### src/rtl/clock_pkg.sv
// clock_pkg: shared types for the digital-clock datapath.
//   btn_state_e : state encoding for the button event decoder.
//   cnt_width() : width of a counter that must reach the larger of two terms.
package clock_pkg;

   typedef enum logic [1:0] {
      WAIT_LOW = 2'd0,
      IDLE     = 2'd1,
      PRESSED  = 2'd2,
      HELD     = 2'd3
   } btn_state_e;

   // Width needed to hold values 0 .. max(a,b)-1, never less than 1 bit.
   function automatic int unsigned cnt_width(input int unsigned a,
                                             input int unsigned b);
      int unsigned m;
      m = (a > b) ? a : b;
      return (m <= 1) ? 1 : $clog2(m);
   endfunction

endpackage

### src/rtl/button_events.sv
// button_events: turns a clean button level into press / release /
// long-press / auto-repeat events.
//   clk           : system clock, all logic on posedge
//   rst           : synchronous, active-high reset
//   btn           : debounced, synchronous button level (1 = pressed)
//   press         : one-cycle pulse on press
//   release_pulse : one-cycle pulse on release
//   long_press    : one-cycle pulse when the hold reaches LONG_CYCLES
//   repeat_pulse  : one-cycle pulse every RPT_CYCLES while in long hold
//   held          : level, high while in the long-hold state
// The release and repeat events carry a _pulse suffix because "release"
// and "repeat" are reserved words in SystemVerilog.
module button_events
   import clock_pkg::*;
#(
   parameter int unsigned LONG_CYCLES = 50_000_000,
   parameter int unsigned RPT_CYCLES  = 10_000_000
) (
   input  logic clk,
   input  logic rst,
   input  logic btn,
   output logic press,
   output logic release_pulse,
   output logic long_press,
   output logic repeat_pulse,
   output logic held
);

   localparam int unsigned CW = cnt_width(LONG_CYCLES, RPT_CYCLES);
   localparam logic [CW-1:0] LONG_LAST = CW'(LONG_CYCLES - 1);
   localparam logic [CW-1:0] RPT_LAST  = CW'(RPT_CYCLES - 1);

   btn_state_e    state_q, state_d;
   logic [CW-1:0] cnt_q, cnt_d;
   logic          press_q, press_d;
   logic          release_q, release_d;
   logic          long_q, long_d;
   logic          repeat_q, repeat_d;
   logic          held_q, held_d;

   always_comb begin
      state_d   = state_q;
      cnt_d     = cnt_q;
      press_d   = 1'b0;
      release_d = 1'b0;
      long_d    = 1'b0;
      repeat_d  = 1'b0;
      held_d    = 1'b0;
      unique case (state_q)
         // A button still down after reset must be released before it
         // can generate any event.
         WAIT_LOW: begin
            if (!btn) state_d = IDLE;
         end
         IDLE: begin
            if (btn) begin
               state_d = PRESSED;
               press_d = 1'b1;
               cnt_d   = '0;
            end
         end
         PRESSED: begin
            // Release is checked first so it wins over the threshold.
            if (!btn) begin
               state_d   = IDLE;
               release_d = 1'b1;
               cnt_d     = '0;
            end else if (cnt_q == LONG_LAST) begin
               state_d = HELD;
               long_d  = 1'b1;
               held_d  = 1'b1;
               cnt_d   = '0;
            end else begin
               cnt_d = cnt_q + 1'b1;
            end
         end
         HELD: begin
            if (!btn) begin
               state_d   = IDLE;
               release_d = 1'b1;
               cnt_d     = '0;
            end else begin
               held_d = 1'b1;
               if (cnt_q == RPT_LAST) begin
                  repeat_d = 1'b1;
                  cnt_d    = '0;
               end else begin
                  cnt_d = cnt_q + 1'b1;
               end
            end
         end
         default: begin
            state_d = WAIT_LOW;
            cnt_d   = '0;
         end
      endcase
   end

   always_ff @(posedge clk) begin
      if (rst) begin
         state_q   <= WAIT_LOW;
         cnt_q     <= '0;
         press_q   <= 1'b0;
         release_q <= 1'b0;
         long_q    <= 1'b0;
         repeat_q  <= 1'b0;
         held_q    <= 1'b0;
      end else begin
         state_q   <= state_d;
         cnt_q     <= cnt_d;
         press_q   <= press_d;
         release_q <= release_d;
         long_q    <= long_d;
         repeat_q  <= repeat_d;
         held_q    <= held_d;
      end
   end

   assign press         = press_q;
   assign release_pulse = release_q;
   assign long_press    = long_q;
   assign repeat_pulse  = repeat_q;
   assign held          = held_q;

endmodule

### config.mk
export PLATFORM = asap7
export DESIGN_NAME = button_events
export DESIGN_NICKNAME = d
export VERILOG_FILES = /design/src/rtl/clock_pkg.sv /design/src/rtl/button_events.sv
export SDC_FILE = /design/constraint.sdc
export NUM_CORES = 1
export LEC_CHECK = 0
export ABC_AREA = 1
export ABC_CLOCK_PERIOD_IN_PS = 430
export BUFFER_PORTS_ARGS = -buffer_cell BUFx2_ASAP7_75t_R
export CAP_MARGIN = 20
export CORE_MARGIN = 1
export CORE_UTILIZATION = 47
export CORNER = WC
export DETAILED_ROUTE_END_ITERATION = 10
export PLACE_DENSITY = 0.74
export SLEW_MARGIN = 25
export SYNTH_ARGS = -nofsm -noshare
export SYNTH_HDL_FRONTEND = slang
export SYNTH_SLANG_ARGS = --single-unit
### constraint.sdc
# times in ps, capacitances in fF
create_clock -name clk -period 430 [get_ports clk]
set_input_delay 21.5 -clock clk [delete_from_list [all_inputs] [get_ports clk]]
set_output_delay 21.5 -clock clk [all_outputs]
set_load 0.5 [all_outputs]
# After elaboration in Yosys (flattened, before gate mapping)
# Index checks and enable logic that the tools add are counted.
dict set report classes {
  reduce_logical 10
  eq_ne 8
  n_mux 17
  n_addsub 1
  bitwise_logic 5
}
# operator count
set op_table {}
lappend op_table {{two-way mux 26 bit} 5}
lappend op_table {{case mux 26 bit (3 select lines)} 1}
lappend op_table {{adder 26 x 1 -> 26 bit (second input constant)} 1}
lappend op_table {{equality test 26 x 24 -> 1 bit (second input constant)} 1}
lappend op_table {{equality test 26 bit (second input constant)} 1}
lappend op_table {{OR reduction 2 bit} 5}
lappend op_table {{two-way mux 2 bit} 4}
lappend op_table {{case mux 2 bit (3 select lines)} 1}
lappend op_table {{two-way mux 1 bit} 5}
lappend op_table {{inverter 1 bit} 5}
lappend op_table {{equality test 2 bit (second input constant)} 2}
lappend op_table {{!= test 2 bit (second input constant)} 2}
lappend op_table {{!= test 3 bit (second input constant)} 1}
lappend op_table {{AND reduction 3 bit} 1}
lappend op_table {{nonzero test 3 bit} 1}
lappend op_table {{OR reduction 3 bit} 1}
lappend op_table {{equality test 2 x 1 -> 1 bit (second input constant)} 1}
lappend op_table {{zero test 2 bit} 1}
lappend op_table {{case mux 1 bit (2 select lines)} 1}
lappend op_table {{AND reduction 2 bit} 1}
dict set report totals {
  ff_bits 33
  output_inout_bits 5
  elab_cells 48
  in_bits 3
}

# Depth between registers and ports, before layout
# Gate-level depths: netlist (run 1).
dict set report depth {
  depth_word 4
  depth_mapped 10
  mapped_depth_nobuf 9
}

# Least setup slack after synthesis (run 1)
# Ideal clock, no wire load.
dict set report synth_path {
  kind {register -> register}
  startpoint {register cnt_q[0]}
  endpoint {register cnt_q[22]}
  required_time_ps 400.5
  period_less_slack_ps 405.4
  path_stages_with_launch 10
  path_buffers 0
  path_slack_ps 24.6
  t_arrival_ps 375.9
  cell_sequence {DFFHQNx1 -> NOR2x2 -> NAND2x2 -> NOR2x2 -> NAND2x2 -> NOR2x2 -> NAND2x2 -> NOR2x1 -> XOR2x2 -> NOR2x2}
}
dict set report synth_via {
  elab_chain_cells 4
  elab_cells_between_ends 8
}
# item line
set synth_rtl {}
lappend synth_rtl {{start, declared} button_events.sv:34} ;# logic [CW-1:0] cnt_q, cnt_d;
lappend synth_rtl {{start signal, assigned} button_events.sv:110} ;# cnt_q <= cnt_d;
lappend synth_rtl {{adder 26 x 1 -> 26 bit (tied with other cells)} {button_events.sv:74, button_events.sv:88}}
lappend synth_rtl {{two-way mux 26 bit (on tied branches)} {button_events.sv:84, button_events.sv:68}}
lappend synth_rtl {{two-way mux 26 bit (on tied branches)} {button_events.sv:78, button_events.sv:64}}
lappend synth_rtl {{case mux 26 bit (3 select lines) (*)} button_events.sv:49} ;# unique case (state_q)
# Mark *: on every way between the ends. The rest lies on a longest branch, timed or not.
# A chain may end at the register's enable or synchronous reset.

# Final worst setup path (run 1)
dict set report layout_path {
  startpoint {register state_q[0]}
  endpoint {register cnt_q[15]}
}
dict set report layout_via {
  elab_chain_cells 3
  elab_cells_between_ends 7
}
# item line
set layout_rtl {}
lappend layout_rtl {{start, declared} button_events.sv:33} ;# btn_state_e state_q, state_d;
lappend layout_rtl {{start signal, assigned} button_events.sv:109} ;# state_q <= state_d;
lappend layout_rtl {{equality test 2 x 1 -> 1 bit / equality test 2 bit (equally long branches)} button_events.sv:49}
lappend layout_rtl {{!= test 2 bit (no line) / nonzero test 3 bit (equally long branches)} --}
lappend layout_rtl {{AND reduction 2 bit (no line)} --}
# Parallel ways exist; a longest one is shown, timed or not.

==> impl_metrics.env, run 1 <==
export IMPL_status="complete, no violations"
export IMPL_synth_area_leaders="DFFHQNx1, NOR2x2, NOR2x1"
export IMPL_netlist_area_sq_um=31.4
export IMPL_final_antenna_net_count=0
export IMPL_finalSetupViolCount=0
export IMPL_hpwl_um=381
export IMPL_routedWlPerCell_um=1.37
export IMPL_setup_tns_ps=0
export IMPL_max_slew_margin_rel_pct=69.0
export IMPL_cts_buffers=5
export IMPL_clockBufferDepth=2
export IMPL_fp_dieH_um=10.2
export IMPL_start_kind="register"
export IMPL_finClkSkew_ps=6.67
export IMPL_wl_m4_um=25
export IMPL_end_kind="register"
export IMPL_crit_required_ps=483
export IMPL_cts_tree="built"
export IMPL_synth_yosys_seq_area_share_pct=30.6
export IMPL_post_route_period_util_pct=95.5
export IMPL_syn_num_nets=248
export IMPL_crit_chain="INVx2 -> NAND2x2 -> NAND2x2 -> INVx5 -> NOR2x2 -> NAND2x2 -> BUFx2 -> OAI21x1 -> NAND2x1 -> NOR2x2"
export IMPL_clk_latency_ps=75
export IMPL_ys_warn_count=1
export IMPL_htreeDepth=2
export IMPL_drtIter0Drc=28
export IMPL_grt_max_degree=12
export IMPL_grt_setup_unrepaired="false"
export IMPL_ioPinCount=8
export IMPL_syn_area_per_cell_sq_um=0.128
export IMPL_maxCapViolations=0
export IMPL_hp_class="in2reg"
export IMPL_drt_m2_wl_um=199
export IMPL_crit_path_max_incr_delay_ps=94
export IMPL_avgViaCountPerCell=5.60
export IMPL_diodes=0
export IMPL_final_common_cell="INVx1"
export IMPL_final_cell_mix="INVx1, DFFHQNx1, BUFx2"
export IMPL_setup_worst_path_class="reg2reg"
export IMPL_clkTransAtPathRegs_ps=45
export IMPL_cts_resized=0
export IMPL_whs_ps=8.91
export IMPL_top_layer_used="M5"
export IMPL_layout_drive_gt1_share_pct=35.9
export IMPL_cp_arrival_ps=464
export IMPL_drc=0
export IMPL_crit_top_cell="NAND2x2"
export IMPL_gr_total_overflow=0
export IMPL_die_area_sq_um=104
export IMPL_p_leak_nw=424
export IMPL_max_freq_ghz=2.43
export IMPL_initial_utilization_pct=49.5
export IMPL_synth_cell_types=27
export IMPL_path_delay_family="simple AND/OR/NAND/NOR gates"
export IMPL_port_buffers=7
export IMPL_total_power_mw=0.120
export IMPL_grt_pass1_wl_um=811
export IMPL_gr_usage_all_layers_pct=6.22
export IMPL_worstMarginPinSlew_ps=99.1
export IMPL_drt_total_wl_um=458
export IMPL_stdcell_count=334
export IMPL_drt_pass1_iterations=2
export IMPL_fp_dieW_um=10.2
export IMPL_p_per_area_mw_per_mm2=3390
export IMPL_ir_drop_mv=0.835
export IMPL_num_rows=29
export IMPL_post_route_min_period_ps=411
export IMPL_grt_pass1_vias=1834
export IMPL_routabilityCongestion=0.560
export IMPL_drv_slew=0
export IMPL_critPathMaxFanout=7
export IMPL_place_inst=319
export IMPL_cp_num_buf_inv=3
export IMPL_finalHoldViolations=0
export IMPL_synth_top_cell_area_share_pct=30.6
export IMPL_route_m3_wl_um=225
export IMPL_final_nets=279
export IMPL_dr_total_vias=1870
export IMPL_synth_top_cell_by_area="DFFHQNx1"
export IMPL_ys_seq_elements=33
export IMPL_area_growth_synth_to_final_pct=12.3
export IMPL_cpMaxStageDelayCell="DFFHQNx1"
export IMPL_synthCells=245
export IMPL_core_area_sq_um=63.4
export IMPL_cts_sinks=33
export IMPL_root_buffer="BUFx2"
export IMPL_post_route_util_pct=55.7
==> logic make-up (layout without fill, tap and decap cells) <==
logic type,count (synthesis),count (layout),synth area share (%)
xor+xnor,16,16,8.21
compound gates,24,24,8.54
buf+inv,43,74,7.61
flops,33,33,30.6
simple gates,129,129,45.0
==> final timing paths <==
path | slack (ps) | cells after the start | from | to
min reg2reg | 104 | 2 | state_q[0]$_SDFFE_PP0P_ | press$_SDFF_PP0_
max reg2reg | 19 | 10 | state_q[0]$_SDFFE_PP0P_ | cnt_q[15]$_SDFFE_PP0P_
max | 19 | 10 | state_q[0]$_SDFFE_PP0P_ | cnt_q[15]$_SDFFE_PP0P_
min | 9 | 3 | btn | press$_SDFF_PP0_
==> area by class of cell <==
| cell class | count | area [sq um] |
|---|---|---|
| repair buffers | 29 | 2.27 |
| flip-flops and latches | 33 | 9.62 |
| inverters | 38 | 1.75 |
| multi-input cells | 169 | 19.4 |
| clock buffers | 7 | 0.554 |
| fillers | 341 | 28.1 |
| well taps | 58 | 1.69 |
==> synthesized netlist by cell type <==
cell type,n
XNOR2x2,1
AOI21x1,5
NAND3x1,7
INVx2,2
NAND2x1,26
XOR2x1,1
AND3x1,14
AND3x2,1
NOR3x1,5
AND5x1,1
DFFHQNx1,33
NOR2x2,25
BUFx2,2
BUFx6f,2
AO21x1,8
XOR2x2,14
INVx1,35
AND2x2,9
NAND2x2,7
OR5x1,1
AO31x2,1
OAI21x1,8
INVx5,1
BUFx10,1
NOR2x1,30
OA211x2,2
AND4x1,3
==> tightest hold or removal path, stage by stage <==
cell and delay (ps):
BUFx2 23, BUFx2 36, AND4x1 30
==> power breakdown <==
group	switching (mW)	internal [mW]	total (mW)
registers	0.000649	0.0717	0.0725
logic	0.00676	0.00347	0.0106
clock network	0.0223	0.0143	0.0366
total	0.0297	0.0895	0.120
==> flip-flops by register name (all words and copies together), names as in the netlist <==
signal and cells:
press 1, release_pulse 1, repeat_pulse 1, cnt_q 26
long_press 1, state_q 2, held 1
==> routing by layer <==
metal  GRT usage (%)  up-vias
M6                 0        0
M3              12.1       53
M2              14.5      994
M5              1.55        0
M7                 0        -
M4              2.14        7
M1                 -      816
==> through the flow <==
stage                     setup slack, ps  instance area [sq um]
final                                19.1                   35.3
after global routing                 1.25                   35.3
after CTS                            11.1                   35.0
after detailed placement             18.0                   34.2
after global placement               27.2                   34.2
after floorplan                      24.6                   31.4
==> what timing repair did <==
item / 4_1_cts / 5_1_grt
hold buffers: 4 / 0
setup buffers: 0 / 4
endpoints found under the setup margin: 0 / 1
endpoints found under the hold margin: 6 / 0
(Power assumes the default switching activity.)
==> run 2, diff against run 1 <==
--- a/config.mk
+++ b/config.mk
@@ -10,11 +10,11 @@
 export BUFFER_PORTS_ARGS = -buffer_cell BUFx2_ASAP7_75t_R
 export CAP_MARGIN = 20
 export CORE_MARGIN = 1
-export CORE_UTILIZATION = 47
+export CORE_UTILIZATION = 40
 export CORNER = WC
 export DETAILED_ROUTE_END_ITERATION = 10
-export PLACE_DENSITY = 0.74
-export SLEW_MARGIN = 25
+export PLACE_DENSITY = 0.67
+export SLEW_MARGIN = 20
 export SYNTH_ARGS = -nofsm -noshare
 export SYNTH_HDL_FRONTEND = slang
 export SYNTH_SLANG_ARGS = --single-unit
==> run 2 against run 1 <==
Compared with the run above: die area increased by 14%; worst setup slack got worse by 5.1 ps; sequential power about the same; cell count increased by 3.0%; critical endpoint is now cnt_q[9]$_SDFFE_PP0P_; wire length increased by 3.1%; critical path depth decreased by 2; clock skew increased by 1.6 ps; total power increased by 12%; core utilization decreased by 8.4 points; hold slack got worse by 1.1 ps; clock-buffer cell count increased by 1; non-clock buffer count increased by 3.
==> impl_metrics.env, run 2 (synthesized netlist as in run 1, its figures left out) <==
export IMPL_maxCapViolations=0
export IMPL_fillers=402
export IMPL_post_route_period_util_pct=96.7
export IMPL_p_switching_mw=0.0321
export IMPL_fp_dieW_um=10.9
export IMPL_num_rows=32
export IMPL_crit_required_ps=485
export IMPL_p_leak_nw=436
export IMPL_grt_max_degree=14
export IMPL_dpl_instance_area_sq_um=34.3
export IMPL_port_buffers=7
export IMPL_final_cell_mix="BUFx2, INVx1, DFFHQNx1"
export IMPL_pwr_share_clk_pct=37.9
export IMPL_combPwrFrac_pct=8.0
export IMPL_power_internal_mw=0.101
export IMPL_finalHoldViolations=0
export IMPL_die_area_sq_um=118
export IMPL_max_freq_ghz=2.40
export IMPL_clockBufferDepth=2
export IMPL_swShare_pct=23.9
export IMPL_initial_utilization_pct=41.3
export IMPL_hpwl_um=380
export IMPL_drv_slew=0
export IMPL_end_kind="register"
export IMPL_layout_setup_ws_ps=14.0
export IMPL_drc=0
export IMPL_regMostFlops="cnt_q"
export IMPL_hp_class="in2reg"
export IMPL_multi_input_area_sq_um=19.4
export IMPL_place_inst=325
export IMPL_setup_worst_path_class="reg2reg"
export IMPL_start_kind="register"
export IMPL_cp_arrival_ps=471
export IMPL_clkTransAtPathRegs_ps=52
export IMPL_finalSetupViolCount=0
export IMPL_dr_total_vias=1859
export IMPL_status="complete, no violations"
export IMPL_gr_usage_all_layers_pct=5.20
export IMPL_htreeDepth=2
export IMPL_max_slew_margin_rel_pct=66.8
export IMPL_core_area_sq_um=76.0
export IMPL_worstMarginPinSlew_ps=106
export IMPL_diodes=0
export IMPL_ioPinCount=8
export IMPL_grt_pass1_vias=1776
export IMPL_area_growth_synth_to_final_pct=14.5
export IMPL_stdcell_count=344
export IMPL_final_area_sq_um=36.0
export IMPL_final_nets=282
export IMPL_total_power_mw=0.134
export IMPL_cts_sinks=33
export IMPL_largest_reg_flops=26
export IMPL_gr_total_overflow=0
export IMPL_post_route_min_period_ps=416
export IMPL_preCtsSetupSlack_ps=11.6
export IMPL_fp_dieH_um=10.9
export IMPL_clk_latency_ps=78
export IMPL_largestRegisters="cnt_q: 26 flops, state_q: 2 flops"
export IMPL_seq_power_share_pct=54.1
export IMPL_drt_pass1_iterations=3
export IMPL_cts_buffers=5
export IMPL_critPathMaxFanout=13
export IMPL_final_common_cell="BUFx2"
export IMPL_grt_setup_unrepaired="true"
export IMPL_layout_drive_gt1_share_pct=36.8
export IMPL_cts_tree="built"
export IMPL_root_buffer="BUFx2"
export IMPL_regArea_sq_um=9.62
export IMPL_avgViaCountPerCell=5.40
export IMPL_final_antenna_net_count=0
export IMPL_routedWlPerCell_um=1.37
export IMPL_grt_pass1_wl_um=799
export IMPL_p_per_area_mw_per_mm2=3720
export IMPL_drtIter0Drc=20
export IMPL_drt_total_wl_um=472
export IMPL_finClkSkew_ps=8.22
export IMPL_ir_drop_mv=1.05
export IMPL_routabilityCongestion=0.575
-- run 2: cell count changes in the layout (fill, tap and decap cells not counted), sizes merged --
cell	previous run	this run
BUF	36	40
-- run 2: per-stage QoR --
step | utilization (%) | hold WS, ps | TNS [ps]
detailed placement | 45.1 | 54.2 | 0
finish | 47.3 | 7.84 | 0
global route | 47.3 | 3.91 | -9.35
global placement | 45.1 | 54.5 | 0
floorplan | - | 12.8 | 0
CTS | 46.6 | 2.13 | 0
-- run 2: critical path, stage by stage (launching register included) --
cell	delay, ps
DFFHQNx1	109
NOR2x2	37
NAND2x1	38
NOR2x1	32
NAND2x1	34
OAI21x1	29
AO31x2	39
BUFx6f	46
NOR2x2	19
-- run 2: final timing paths --
| kind | startpoint | end | slack (ps) | cells after the start |
|---|---|---|---|---|
| min reg2reg | state_q[0]$_SDFFE_PP0P_ | press$_SDFF_PP0_ | 102 | 2 |
| min | rst | cnt_q[19]$_SDFFE_PP0P_ | 8 | 4 |
| max reg2reg | cnt_q[4]$_SDFFE_PP0P_ | cnt_q[9]$_SDFFE_PP0P_ | 14 | 8 |
| max | cnt_q[4]$_SDFFE_PP0P_ | cnt_q[9]$_SDFFE_PP0P_ | 14 | 8 |
-- run 2: power by group through the flow --
stage,Clock [mW],Sequential (mW),Combinational [mW]
2_1_floorplan,0,0.0755,0.00853
5_1_grt,0.0546,0.0724,0.0112
4_1_cts,0.0517,0.0724,0.0105
6_report,0.0508,0.0724,0.0107
3_5_place_dp,0,0.0756,0.00996
3_3_place_gp,0,0.0756,0.00991
-- run 2: timing repair --
action,CTS,global route
hold endpoints to repair,6,1
setup endpoints to repair,0,9
hold buffers,4,1
setup buffers,0,6
resized for setup,0,0
-- run 2: cell type report --
class                      count  share of cell area [%]
clock buffer                   8                    2.35
tap                           64                    5.19
timing repair buffer          32                    6.89
inverter                      38                    4.86
sequential                    33                    26.8
multi-input combinational    169                    54.0
-- run 2: per-layer routing --
layer	up-vias	track usage, %	routed length, um
M1	823	-	-
M2	982	11.8	202
M5	0	1.84	11
M4	9	1.27	20
M7	-	0	0
M3	45	10.3	237
M6	0	0	0
==> run 3, diff against run 2 <==
--- a/config.mk
+++ b/config.mk
@@ -9,6 +9,7 @@
 export ABC_CLOCK_PERIOD_IN_PS = 430
 export BUFFER_PORTS_ARGS = -buffer_cell BUFx2_ASAP7_75t_R
 export CAP_MARGIN = 20
+export CORE_ASPECT_RATIO = 1.2
 export CORE_MARGIN = 1
 export CORE_UTILIZATION = 40
 export CORNER = WC
@@ -18,3 +19,4 @@
 export SYNTH_ARGS = -nofsm -noshare
 export SYNTH_HDL_FRONTEND = slang
 export SYNTH_SLANG_ARGS = --single-unit
+export TNS_END_PERCENT = 10
==> run 3 against run 2 <==
Compared with the run above: worst setup slack gained 2.1 ps; clock power down 6.1%; sequential power about the same; first-iteration DRC count increased by 10%; critical path type unchanged; via count up 2.3%; register-to-register slack gained 2 ps; largest power group unchanged.
==> impl_metrics.env, run 3 (synthesized netlist as in run 1, its figures left out) <==
export IMPL_status="complete, no violations"
export IMPL_ir_drop_mv=0.806
export IMPL_start_kind="register"
export IMPL_preCtsSetupSlack_ps=14.2
export IMPL_cts_resized=0
export IMPL_p_per_area_mw_per_mm2=3620
export IMPL_initial_utilization_pct=41.3
export IMPL_drv_slew=0
export IMPL_startpoint="cnt_q[9]$_SDFFE_PP0P_"
export IMPL_grt_setup_unrepaired="false"
export IMPL_crit_chain="NOR2x1 -> NAND2x1 -> NOR2x1 -> NAND3x1 -> OAI21x1 -> AO31x2 -> BUFx3 -> NOR2x1"
export IMPL_cts_buffers=5
export IMPL_routedWlPerCell_um=1.34
export IMPL_grt_pass1_vias=1871
export IMPL_ioPinCount=8
export IMPL_layout_setup_ws_ps=16.1
export IMPL_reg2reg_from="cnt_q[9]$_SDFFE_PP0P_"
export IMPL_crit_top_cell="NOR2x1"
export IMPL_setup_worst_path_class="reg2reg"
export IMPL_regMostFlops="cnt_q"
export IMPL_crit_path_max_incr_delay_ps=110
export IMPL_fp_dieH_um=11.7
export IMPL_drtIter0Drc=22
export IMPL_core_area_sq_um=76.0
export IMPL_hp_class="in2reg"
export IMPL_routabilityCongestion=0.577
export IMPL_cts_sinks=33
export IMPL_finalSetupViolCount=0
export IMPL_largestRegisters="cnt_q: 26 flops, state_q: 2 flops"
export IMPL_fp_dieW_um=10.1
export IMPL_largest_reg_flops=26
export IMPL_post_route_period_util_pct=96.3
export IMPL_rrSetupSlack_ps=16
export IMPL_end_kind="register"
export IMPL_post_route_min_period_ps=414
export IMPL_critPathMaxFanout=7
export IMPL_drc=0
export IMPL_busiest_layer="M3"
export IMPL_path_delay_family="simple AND/OR/NAND/NOR gates"
export IMPL_final_antenna_net_count=0
export IMPL_p_leak_nw=435
export IMPL_htreeDepth=2
export IMPL_grt_max_degree=14
export IMPL_final_nets=283
export IMPL_root_buffer="BUFx2"
export IMPL_min_from="btn"
export IMPL_hpwl_um=394
export IMPL_die_area_sq_um=118
export IMPL_port_buffers=7
export IMPL_num_rows=35
export IMPL_max_freq_ghz=2.42
export IMPL_cp_num_buf_inv=1
export IMPL_area_growth_synth_to_final_pct=15.0
export IMPL_diodes=0
export IMPL_drt_pass1_iterations=2
export IMPL_setup_tns_ps=0
export IMPL_crit_required_ps=486
export IMPL_layout_drive_gt1_share_pct=37.0
export IMPL_multi_input_area_sq_um=19.4
export IMPL_clk_latency_ps=79
export IMPL_fillers=404
export IMPL_grtUsagem2_pct=11.4
export IMPL_grtUsagem4_pct=1.40
export IMPL_clkTransAtPathRegs_ps=52
export IMPL_drt_total_wl_um=471
export IMPL_max_slew_margin_rel_pct=73.2
export IMPL_worstMarginPinSlew_ps=85.7
export IMPL_grt_pass1_wl_um=809
export IMPL_cpMaxStageDelayCell="DFFHQNx1"
export IMPL_final_cell_mix="INVx1, BUFx2, DFFHQNx1"
export IMPL_maxCapViolations=0
export IMPL_finClkSkew_ps=9.23
export IMPL_clockBufferDepth=2
export IMPL_dr_total_vias=1901
export IMPL_gr_total_overflow=0
export IMPL_cts_tree="built"
export IMPL_grt_use_m3_pct=11.4
export IMPL_cp_arrival_ps=470
export IMPL_finalHoldViolations=0
export IMPL_avgViaCountPerCell=5.42
export IMPL_regArea_sq_um=9.62
export IMPL_gr_usage_all_layers_pct=5.40
-- run 3: cell count changes in the layout (fill, tap and decap cells not counted), sizes merged --
cell,before,now
BUF,40,41
-- run 3: metal layers --
layer  wire length (um)  vias to the layer above  share of wire, %
M3                  242                       58                51
M5                   12                        0               2.5
M7                    0                        -                 0
M4                   28                        9               5.9
M1                    -                      826                 -
M6                    0                        0                 0
M2                  186                     1008                39
-- run 3: tightest hold or removal path, cell delays in order --
cell and delay [ps]:
BUFx2 23, BUFx2 36, AND4x1 30
-- run 3: through the flow --
stage,hold slack (ps),cells,total power [mW],instance area (sq um),utilization (%)
floorplan,12.8,245,0.0840,31.4,-
global placement,56.2,333,0.0856,34.6,45.5
detailed placement,57.2,333,0.0856,34.6,45.5
CTS,2.29,345,0.132,35.7,46.9
global route,1.21,351,0.134,36.1,47.5
finish,3.23,351,0.131,36.1,47.5
-- run 3: report_power, final --
part / internal, mW / switching (mW) / leakage (nW)
logic: 0.00337 / 0.00683 / 339
clock network: 0.0234 / 0.0243 / 12.7
registers: 0.0717 / 0.000605 / 83.4
-- run 3: final timing paths --
path / to / cells after the start
setup / recovery: cnt_q[25]$_SDFFE_PP0P_ / 8
hold / removal: press$_SDFF_PP0_ / 3
setup reg to reg: cnt_q[25]$_SDFFE_PP0P_ / 8
hold reg to reg: press$_SDFF_PP0_ / 2
-- run 3: area by class of cell --
cell class	count	area share, %
Timing Repair Buffer	33	6.94
Inverter	38	4.84
Multi-Input combinational cell	169	53.7
Tap cell	70	5.65
Clock buffer	8	2.22
Sequential cell	33	26.6
-- run 3: timing repair --
action                                  4_1_cts  5_1_grt
setup buffers                                 0        6
hold endpoints to repair                      5        0
endpoints found under the setup margin        0       23
hold buffers                                  4        0
